$ cat config.mk
export PLATFORM = ihp-sg13g2
export DESIGN_NAME = deflation_sched
export DESIGN_NICKNAME = d
export VERILOG_FILES = /design/src/rtl/deflation_sched_pkg.sv /design/src/rtl/deflation_timer.sv /design/src/rtl/deflation_sched.sv
export SDC_FILE = /design/constraint.sdc
export NUM_CORES = 1
export LEC_CHECK = 0
export ABC_CLOCK_PERIOD_IN_PS = 1400
export BUFFER_PORTS_ARGS = -buffer_cell sg13g2_buf_2
export CELL_PAD_IN_SITES_DETAIL_PLACEMENT = 0
export CELL_PAD_IN_SITES_GLOBAL_PLACEMENT = 1
export CORE_MARGIN = 25
export CORE_UTILIZATION = 45
export CTS_BUF_LIST = sg13g2_buf_16
export DETAILED_ROUTE_END_ITERATION = 8
export PLACE_DENSITY_LB_ADDON = 0.1
export SYNTH_ARGS = -nofsm -noshare
export SYNTH_HDL_FRONTEND = slang
export SYNTH_SLANG_ARGS = --single-unit
$ cat constraint.sdc
create_clock -name clk -period 1.4 [get_ports clk]
set_input_delay 0.07 -clock clk [delete_from_list [all_inputs] [get_ports clk]]
set_output_delay 0.07 -clock clk [all_outputs]
set_load 0.01 [all_outputs]
$ cat src/rtl/deflation_sched_pkg.sv
// Shared types for the deflation scheduler: FSM states, component index width
// and the double-precision word type used by the surrounding datapath.
package deflation_sched_pkg;

  localparam int COMP_IDX_W = 4;

  typedef logic [COMP_IDX_W-1:0] comp_idx_t;
  typedef logic [63:0]           fp_double;

  typedef enum logic [2:0] {
    IDLE,
    PI_GO,
    PI_WAIT,
    STORE,
    UPD_HOLD,
    UPD_WAIT,
    COMMIT,
    FINISH
  } sched_state_t;

  // A zero or over-range request falls back to the build-time maximum.
  function automatic comp_idx_t clamp_count(input comp_idx_t req, input comp_idx_t max_c);
    return (req == '0 || req > max_c) ? max_c : req;
  endfunction

endpackage

$ cat src/rtl/deflation_timer.sv
// Loadable down-counter that saturates at zero; shared by the power-iteration
// timeout and the deflation hold interval.
module deflation_timer #(
  parameter int W = 8
) (
  input  logic         clk,
  input  logic         rst,
  input  logic         load,
  input  logic [W-1:0] load_val,
  input  logic         dec,
  output logic         zero
);

  logic [W-1:0] count;

  always_ff @(posedge clk or negedge rst) begin
    if (!rst) begin
      count <= '0;
    end else if (load) begin
      count <= load_val;
    end else if (dec && count != '0) begin
      count <= count - 1'b1;
    end
  end

  assign zero = (count == '0);

endmodule

$ cat src/rtl/deflation_sched.sv
// Sequences power iteration, eigenvector store and covariance deflation for
// up to NUM_COMP eigencomponents; every output is a flop.
module deflation_sched
  import deflation_sched_pkg::*;
#(
  parameter int NUM_COMP   = 4,
  parameter int UPD_LAT    = 6,
  parameter int PI_TIMEOUT = 4096
) (
  input  logic       clk,
  input  logic       rst,
  input  logic       start,
  input  logic [3:0] num_comp,
  output logic       busy,
  output logic       done,
  output logic       err,
  output logic [3:0] comp_idx,
  output logic       pi_start,
  input  logic       pi_valid,
  output logic       eig_we,
  output logic [3:0] eig_addr,
  output logic       cov_sel,
  output logic       upd_start,
  input  logic       upd_valid,
  output logic       cov_we
);

  localparam int TMR_MAX = (PI_TIMEOUT > UPD_LAT) ? PI_TIMEOUT : UPD_LAT;
  localparam int TMR_W   = $clog2(TMR_MAX + 1);

  localparam logic [TMR_W-1:0] PI_LOAD   = TMR_W'(PI_TIMEOUT - 1);
  localparam logic [TMR_W-1:0] HOLD_LOAD = TMR_W'(UPD_LAT - 1);
  localparam comp_idx_t        MAX_COMP  = comp_idx_t'(NUM_COMP);

  sched_state_t     state;
  comp_idx_t        n_eff;
  logic             tmr_load;
  logic             tmr_dec;
  logic [TMR_W-1:0] tmr_val;
  logic             tmr_zero;

  // Timer is reloaded on the way into each wait and counts down only inside it.
  always_comb begin
    tmr_load = 1'b0;
    tmr_dec  = 1'b0;
    tmr_val  = '0;
    case (state)
      PI_GO: begin
        tmr_load = 1'b1;
        tmr_val  = PI_LOAD;
      end
      STORE: begin
        tmr_load = 1'b1;
        tmr_val  = HOLD_LOAD;
      end
      PI_WAIT, UPD_HOLD: tmr_dec = 1'b1;
      default: ;
    endcase
  end

  deflation_timer #(
    .W (TMR_W)
  ) u_timer (
    .clk      (clk),
    .rst      (rst),
    .load     (tmr_load),
    .load_val (tmr_val),
    .dec      (tmr_dec),
    .zero     (tmr_zero)
  );

  always_ff @(posedge clk or negedge rst) begin
    if (!rst) begin
      state     <= IDLE;
      n_eff     <= '0;
      comp_idx  <= '0;
      cov_sel   <= 1'b0;
      busy      <= 1'b0;
      done      <= 1'b0;
      err       <= 1'b0;
      pi_start  <= 1'b0;
      eig_we    <= 1'b0;
      upd_start <= 1'b0;
      cov_we    <= 1'b0;
    end else begin
      case (state)
        IDLE: begin
          if (start) begin
            n_eff    <= clamp_count(num_comp, MAX_COMP);
            comp_idx <= '0;
            cov_sel  <= 1'b0;
            err      <= 1'b0;
            busy     <= 1'b1;
            pi_start <= 1'b1;
            state    <= PI_GO;
          end
        end
        PI_GO: begin
          pi_start <= 1'b0;
          state    <= PI_WAIT;
        end
        PI_WAIT: begin
          // A result arriving on the final timeout cycle still counts.
          if (pi_valid) begin
            eig_we <= 1'b1;
            state  <= STORE;
          end else if (tmr_zero) begin
            err   <= 1'b1;
            done  <= 1'b1;
            state <= FINISH;
          end
        end
        STORE: begin
          eig_we <= 1'b0;
          if (comp_idx == n_eff - 1'b1) begin
            done  <= 1'b1;
            state <= FINISH;
          end else begin
            upd_start <= 1'b1;
            state     <= UPD_HOLD;
          end
        end
        UPD_HOLD: begin
          if (tmr_zero) begin
            state <= UPD_WAIT;
          end
        end
        UPD_WAIT: begin
          if (upd_valid) begin
            upd_start <= 1'b0;
            cov_we    <= 1'b1;
            state     <= COMMIT;
          end
        end
        COMMIT: begin
          cov_we   <= 1'b0;
          cov_sel  <= 1'b1;
          comp_idx <= comp_idx + 1'b1;
          pi_start <= 1'b1;
          state    <= PI_GO;
        end
        FINISH: begin
          done  <= 1'b0;
          busy  <= 1'b0;
          state <= IDLE;
        end
        default: state <= IDLE;
      endcase
    end
  end

  assign eig_addr = comp_idx;

  a_idx_in_range: assert property (@(posedge clk) disable iff (!rst)
    busy |-> (comp_idx < n_eff));

  a_strobes_exclusive: assert property (@(posedge clk) disable iff (!rst)
    $onehot0({pi_start, eig_we, cov_we, done}));

endmodule

After elaboration in Yosys (flattened, before gate mapping)
Index checks and enable logic that the tools add are counted.
{ "classes": {"n_addsub": 3, "order_cmp": 1, "n_eq_ne": 17, "n_mux": 32, "reduce_logical": 27} }
{ "op_table": {"columns": ["op", "count"], "rows": [
  ["2-to-1 mux 13 bit", 2],
  ["case mux 12 bit (2 select lines)", 1],
  ["case mux 3 bit (8 select lines)", 1],
  ["inequality test 2 bit (second input constant)", 8],
  ["2-to-1 mux 3 bit", 5],
  ["nonzero test 2 bit", 7],
  ["logical NOT 13 bit", 1],
  ["nonzero test 13 bit", 1],
  ["subtractor 13 x 1 -> 13 bit (second input constant)", 1],
  ["== test 3 bit (second input constant)", 4],
  ["case mux 1 bit (2 select lines)", 6],
  ["AND reduction 2 bit", 6],
  ["AND reduction 4 bit", 3],
  ["2-to-1 mux 1 bit", 11],
  ["2-to-1 mux 4 bit", 2],
  ["case mux 4 bit (2 select lines)", 1],
  ["== test 3 x 2 -> 1 bit (second input constant)", 2],
  ["case mux 1 bit (3 select lines)", 2],
  ["nonzero test 3 bit", 2],
  ["adder 4 x 1 -> 4 bit (second input constant)", 1],
  ["== test 4 bit", 1],
  ["greater-than comparator 4 x 3 -> 1 bit (second input constant)", 1],
  ["logical NOT 4 bit", 1],
  ["OR reduction 2 bit", 2],
  ["8 further kinds", 8]
]} }
{ "word_totals": {"ff_bits": 32} }

Logic depth before layout (Yosys ltp)
Gate-level depths: netlist of the first run.
{ "depth": {"depth_word": 6, "mapped_depth": 7} }

Modules after synthesis
A second synthesis of the first run with hierarchy kept.
{ "unflattened": {"hier_cells": 225, "area_unflattened_um2": 3347.2} }
{ "by_module_without_submodules": {"columns": ["module", "n_inst", "cells_each", "area_each_um2", "seq_area_each_um2"], "rows": [
  ["deflation_sched", 1, 125, 1852.4, 881.8],
  ["deflation_timer", 1, 100, 1494.8, 636.9]
]} }

Worst setup path before layout of the first run
OpenSTA, ideal clock, no wires.
{ "synth_timing": {"path_type": "reg-to-reg", "startpoint": "register u_timer.count[0]", "endpoint": "register u_timer.count[11]", "setup_ns": 0.119, "arrival_ns": 1.032, "slack_ns": 0.249, "path_stages_with_launch": 7, "n_path_buf": 1, "path_cell_list": "dfrbpq_1 > buf_8 > nor4_2 > nand3_1 > nor3_1 > mux2_1 > a21o_1"} }
{ "synth_between": {"elab_chain_len": 3} }
{ "synth_rtl": {"columns": ["element", "line", "source"], "rows": [
  ["start, declared", "deflation_timer.sv:14", "logic [W-1:0] count;"],
  ["start signal, assigned", "deflation_timer.sv:20", "count <= load_val;"],
  ["start signal, assigned", "deflation_timer.sv:22", "count <= count - 1'b1;"],
  ["subtractor 13 x 1 -> 13 bit or nonzero test 13 bit (tied branches)", "deflation_timer.sv:22, deflation_timer.sv:21", null],
  ["2-to-1 mux 13 bit or logical AND 1 bit (tied branches)", "deflation_timer.sv:21", "end else if (dec && count != '0) begin"],
  ["2-to-1 mux 13 bit or nonzero test 2 bit (tied branches)", null, null]
]} }
Several ways; a longest one is shown, not always the timed one. The select of a mux whose other input is x is not followed.
A chain may end at the register's enable or synchronous reset.

Final worst setup path of the first run
{ "layout_timing": {"startpoint": "register u_timer.count[3]", "endpoint": "register u_timer.count[11]"} }
Same word-level chain as after synthesis.

==> results of run 1 <==
[registers in the layout, summed over array words and instances, names as in the netlist]
signal,flops
pi_start,1
done,1
u_timer.count,13
eig_we,1
upd_start,1
state,3
cov_sel,1
busy,1
cov_we,1
n_eff,3
err,1
comp_idx,4
[per-layer routing]
layer,vias to the layer above,GRT usage (%)
Metal1,987,-
Metal2,853,12.83
Metal3,29,9.885
Metal4,0,0
Metal5,-,0
[final cells by class]
type	instances	area (sq um)
fill	430	3055
multi-input combinational	187	1791
sequential	31	1519
timing repair buffer	57	460.9
clock buffer	9	408.2
inverter	12	65.32
clock inverter	1	5.443
[worst paths after layout]
check,from,cells past startpoint,to
min,num_comp[0],3,n_eff[0]
min reg2reg,eig_we,2,eig_we
max in group asynchronous,rst,3,u_timer.count[9]
max reg2reg,u_timer.count[3],5,u_timer.count[11]
min in group asynchronous,rst,1,n_eff[2]
max,u_timer.count[3],5,u_timer.count[11]
[power by group]
group,total (mW),switching [mW],internal [mW]
Clock,1.26,0.326,0.933
Combinational,1.44,0.845,0.592
Sequential,1.88,0.222,1.65
Total,4.57,1.39,3.18
[synthesized netlist by cell type (all sizes together)]
library cell  instances  area, sq um
a22oi                 9        97.64
or4                   1        14.52
nor3                 10        90.72
a21oi                23        208.7
dfrbpq               31         1519
nor4                  7        97.98
a21o                  5        63.50
nand3b                3        38.10
or3                   3        38.10
buf                  15        136.1
nand2                15        116.1
or2                   4        36.29
and3                  1        12.70
o21ai                27        244.9
mux2                  3        54.43
and4                  1        14.52
nor2                 31        225.0
nand2b                7        63.50
and2                  2        18.14
nor2b                10        90.72
inv                  12        65.32
nand3                18        163.3
a221oi                3        43.55
xnor2                 4        58.06
[metrics by stage]
stage / instance area (sq um) / worst slack, ps / util [%] / cells
floorplan: 3511 / 249.1 / - / 245
global placement: 3836 / 142.3 / 52.51 / 287
detailed placement: 3836 / 107.3 / 52.51 / 287
CTS: 4249 / 102.4 / 58.17 / 297
global route: 4249 / 7.868 / 58.17 / 297
finish: 4249 / 82.14 / 58.17 / 297
[cells in the final DEF, fill, tap and decap left out, types with 7 or more instances in the layout]
cell       n
a21oi_1   23
buf_16     9
nor2_1    31
buf_1     31
nand2_1   13
nand3_1   18
o21ai_1   27
nand2b_1   7
dfrbpq_1  31
nor3_1    10
inv_1     13
nor2b_1   10
buf_2     26
a22oi_1    9
[logic make-up (layout without fill, tap and decap cells)]
kind of cell              Yosys count  count (layout)  synth area share (%)
xor gates and xnor gates            4               4                 1.654
buffers and inverters              27              79                 5.737
DFF                                31              31                 43.26
AOI/OAI and AO/OA                  67              67                 18.75
muxes                               3               3                 1.551
and+or+nand+nor                   113             113                 29.05
[tightest hold or removal path, delay by kind of cell]
kind,cells,cell delay [ps]
buf+inv,1,60
compound gates,1,40
simple gates,1,40
==> flow_summary.json, run 1 <==
{
  "rsz0062_at_grt": "no",
  "grt_overflow": 0,
  "cts_root_buffer": "buf_16",
  "antenna-diode-count": 0,
  "drt-initial-drc-count": 103,
  "ant_nets": 0,
  "path_cells": "nor4_2 > nand3_1 > nor3_1 > mux2_1 > a21o_1",
  "top_layer": "Metal4",
  "path_clk_slew_ps": 20,
  "fp.dieW_um": 138.3,
  "hold_viol_final": 0,
  "ys_warn_count": 1,
  "seq_area_frac_synth_pct": 43.26,
  "path_delay_family": "simple AND/OR/NAND/NOR gates",
  "syn_avg_cell_area_sq_um": 14.33,
  "io_pins": 25,
  "first_pass_iters": 4,
  "antenna_found_initial": 0,
  "fmax_ghz": 0.7588,
  "routed_wl_um": 7559,
  "path_buf_inv": 0,
  "clock_path_buffers": 2,
  "hp-class": "in2reg",
  "critPathMaxStageDelay_ps": 280,
  "wl_metal4_um": 135,
  "p_leak_nw": 211.0,
  "grt_max_degree": 9,
  "finalCritPeriodShare_pct": 94.13,
  "track_usage_pct": 5.605,
  "p_total_mw": 4.571,
  "nWellTaps": 0,
  "clkSinkCount": 31,
  "critical_path_class": "reg2reg",
  "finalCriticalPeriod_ps": 1318,
  "ir_drop_mv": 9.328,
  "port_buffers": 24,
  "holdWs_ps": 82.21,
  "num_rows": 22,
  "wl_metal3_um": 3662,
  "power.density_nw_per_um2": 1076,
  "worstPathArrival_ps": 1360,
  "ys_seq_elements": 31,
  "cts_buffers": 9,
  "place.gp.congestion": 0.4943,
  "slew_headroom_pct": 86.25,
  "wl_per_cell_um": 25.45,
  "post-route-drc-count": 0,
  "finalMaxSlewViolations": 0,
  "vias": 1869,
  "slowest_stage": "nor4_2",
  "cp-start-kind": "flip-flop",
  "first_global_vias": 1961,
  "metal2Wirelength_um": 3761,
  "syn_inst": 245,
  "timing.reg2reg.setup_slack_ps": 80,
  "layout.nets": 307,
  "post-cts-setup-buffers": 0,
  "cp_max_fo": 6,
  "dp_hpwl_um": 5885,
  "core_area_sq_um": 7305,
  "cts_resized": 0,
  "avgViaCountPerCell": 6.293,
  "drive_above_1_share_pct": 13.13,
  "clock_latency_ps": 160,
  "finalSetupTns_ps": 0,
  "drv_fanout": 0,
  "maxCapViolations": 0,
  "cts_tree": "built",
  "start_util_pct": 48.06,
  "postSynthNetCount": 254,
  "die_h_um": 138.3,
  "syn-cell-area_sq_um": 3511,
  "finClkSkew_ps": 4.317,
  "status": "complete, no violations",
  "area_growth_pct": 21.03,
  "worst_pin_slew_ps": 344.8,
  "finalSetupViolCount": 0,
  "die_area_sq_um": 19140,
  "synth.distinct_cells": 29,
  "holdBufCountCts": 0,
  "required_ps": 1440,
  "crit_path_end_kind": "flip-flop",
  "htreeDepth": 3,
  "grt_pass1_wl_um": 12220
}
Note: power is estimated with default switching activity, not from simulation.
==> run 2, diff against run 1 <==
- ABC_AREA: not set -> 1
- CORE_UTILIZATION: 45 -> 44
==> run 2 against run 1 <==
  * The run now ends with setup timing unresolved
  * Clock skew shrank 1.7 ps
  * Cell area decreased by 4.4%
  * First-iteration DRC count fell by 17%
  * Non-clock buffer count decreased by 5
  * Sequential share of layout area is 1.7 points higher
  * Global-route usage fell by 0.93 points
  * Register-to-register slack worse by 90 ps
  * Flip-flop and latch count unchanged
  * Die area down 5.3%
  * Count of clock-buffer cells in the layout did not move
==> flow_summary.json, run 2 <==
{
  "status": "finished, violations left",
  "violations": "setup timing",
  "fmax_ghz": 0.7110,
  "finalMaxSlewViolations": 0,
  "fin_area_sq_um": 4064,
  "postSynthNetCount": 235,
  "clkSinkCount": 31,
  "required_ps": 1440,
  "finClkSkew_ps": 2.629,
  "io_pins": 25,
  "first_global_vias": 1633,
  "holdBufCountCts": 0,
  "syn_inst": 226,
  "cts_buffers": 9,
  "routed_wl_um": 6043,
  "fp.dieW_um": 134.6,
  "final_cell_mix": "40 x inv_1, 29 x dfrbpq_1, 27 x buf_2",
  "maxCapViolations": 0,
  "grt_max_degree": 9,
  "slowest_stage": "dfrbpq_2",
  "synth_common_cells": "43 x nand2_1, 34 x inv_1, 31 x dfrbpq_1",
  "fillers": 404,
  "p_total_mw": 4.851,
  "yosysTopAreaCell": "dfrbpq_1",
  "syn-cell-area_sq_um": 3152,
  "seq_area_frac_synth_pct": 48.19,
  "finalSetupViolCount": 1,
  "port_buffers": 24,
  "slew_headroom_pct": 90.25,
  "power.density_nw_per_um2": 1194,
  "ir_drop_mv": 10.29,
  "path_delay_family": "simple AND/OR/NAND/NOR gates",
  "critical_path_class": "reg2reg",
  "ys_warn_count": 1,
  "synth.distinct_cells": 25,
  "area_growth_pct": 28.96,
  "avgViaCountPerCell": 5.613,
  "synth_top_area_share_pct": 48.19,
  "layout.nets": 291,
  "first_pass_iters": 4,
  "hp-class": "in2reg",
  "p_leak_nw": 206.6,
  "timing.reg2reg.setup_slack_ps": -6,
  "yosys.cell_count.top_type": "nand2_1",
  "clock_latency_ps": 160,
  "crit_path_end_kind": "flip-flop",
  "path_cells": "nor2_2 > nand3_1 > nor3_2 > nand3_1 > nor3_2 > nand4_1 > nand2_2 > nand2_2 > buf_8 > nand2_2 > nand2_2",
  "dp_hpwl_um": 4538,
  "drv_fanout": 0,
  "place_area_sq_um": 3449,
  "core_area_sq_um": 6985,
  "synth_area_leaders": "dfrbpq_1 48%, nand2_1 9.9%, nand3_1 7.5%",
  "htreeDepth": 3,
  "regMostFlops": "u_timer.count",
  "finalCritPeriodShare_pct": 100.5,
  "critPathMaxStageDelay_ps": 180,
  "cts_root_buffer": "buf_16",
  "cp_max_fo": 5,
  "path_clk_slew_ps": 20,
  "rsz0062_at_grt": "yes",
  "reg_top3": "u_timer.count: 13 flops, comp_idx: 4 flops",
  "finalCriticalPeriod_ps": 1406,
  "antenna_found_initial": 0,
  "crit_top_cell": "nand2_2",
  "grt_pass1_wl_um": 9460,
  "ys_seq_elements": 31,
  "place.gp.congestion": 0.4998,
  "cp-start-kind": "flip-flop",
  "power_frac_comb_pct": 33.5,
  "path_buf_inv": 1,
  "post-route-drc-count": 0,
  "track_usage_pct": 4.671,
  "antenna-diode-count": 0,
  "largest_reg_flops": 13,
  "clock_power_share_pct": 26.7,
  "hold_viol_final": 0,
  "timing.final.ws_setup_ps": -6.436,
  "die_h_um": 134.6,
  "num_rows": 22,
  "grt_overflow": 0,
  "sequentialPowerShare_pct": 39.8,
  "p_sw_share_pct": 30.03,
  "worst_pin_slew_ps": 244.4,
  "switchingPower_mw": 1.457,
  "multi_input_comb_area_sq_um": 1435,
  "syn_avg_cell_area_sq_um": 13.95,
  "start_util_pct": 45.12,
  "nWellTaps": 0,
  "cts_tree": "built",
  "worstPathArrival_ps": 1450,
  "ant_nets": 0,
  "vias": 1611,
  "drt-initial-drc-count": 85,
  "clock_path_buffers": 2,
  "mostFrequentLayoutCell": "inv_1",
  "synth_flop_cell": "dfrbpq_1",
  "wl_per_cell_um": 21.06,
  "intPower_mw": 3.394,
  "seq_area_sq_um": 1522,
  "drive_above_1_share_pct": 24.04,
  "die_area_sq_um": 18130
}
==> run 2: changes by cell type in the layout (fill, tap and decap cells not counted), sizes merged, moves of 6 or more <==
cell | previous run | this run
nor4 | 7 | 0
nand3 | 18 | 26
nand2 | 15 | 46
nor2 | 31 | 25
a22oi | 9 | 0
nor2b | 10 | 2
a21oi | 23 | 14
o21ai | 27 | 13
inv | 13 | 42
==> run 2: final timing paths <==
check                                       from  depth (start not counted)               end
worst max-delay path            u_timer.count[1]                         11  u_timer.count[1]
worst min-delay path                    pi_valid                          3            eig_we
worst max register to register  u_timer.count[1]                         11  u_timer.count[1]
worst min register to register           cov_sel                          2           cov_sel
max in group asynchronous                    rst                          3          n_eff[0]
min in group asynchronous                    rst                          1            cov_we
==> run 2: cells by family (layout without fill, tap and decap cells) <==
kind of cell	count (synthesis)	after routing	synth area share, %
and+or+nand+nor	115	115	30.57
buffers and inverters	42	103	8.463
DFF	31	31	48.19
AOI/OAI and AO/OA	29	29	8.636
xor gates and xnor gates	9	9	4.145
==> run 2: what timing repair did <==
action | CTS | global route
setup buffers | 0 | 8
gates resized for setup | 0 | 28
setup endpoints to repair | 0 | 16
==> run 2: per-stage QoR <==
stage / TNS (ps) / std cells / hold slack (ps) / worst slack [ps] / util (%)
global route: -2219 / 287 / 117.0 / -155.5 / 58.18
floorplan: -471.2 / 226 / 167.0 / -50.40 / -
detailed placement: 0 / 263 / 269.3 / 17.16 / 49.38
global placement: 0 / 263 / 262.1 / 72.79 / 49.38
finish: -6.436 / 287 / 112.0 / -6.436 / 58.18
CTS: 0 / 279 / 103.3 / 8.604 / 55.77
==> run 2: final cells by class <==
type,instances,area share [%]
sequential,31,37.46
multi-input combinational,153,35.31
timing repair buffer,52,11.47
clock buffer,9,10.04
inverter,35,4.777
clock inverter,7,0.9375
==> run 2: layer usage <==
metal,vias to the layer above,wire length [um],global-route usage [%],part of all wire (%)
Metal1,865,-,-,-
Metal2,734,3158,10.84,52
Metal3,12,2822,8.122,47
Metal4,0,62,0,1.0
Metal5,-,0,0,0
==> run 2: power groups by stage <==
stage                     sequential [mW]  clock [mW]  combinational [mW]
after CTS                            1.94        1.31                1.39
after detailed placement             1.94           0                1.38
final                                1.93        1.30                1.62
after global routing                 1.97        1.36                1.82
after floorplan                      1.92           0                1.03
after global placement               1.94           0                1.38
==> run 2: worst register-to-register path, delay by kind of cell, from the launching register on <==
family / cells / stage delay [ps]
buffers and inverters: 1 / 100
and+or+nand+nor: 10 / 990
DFF: 1 / 180
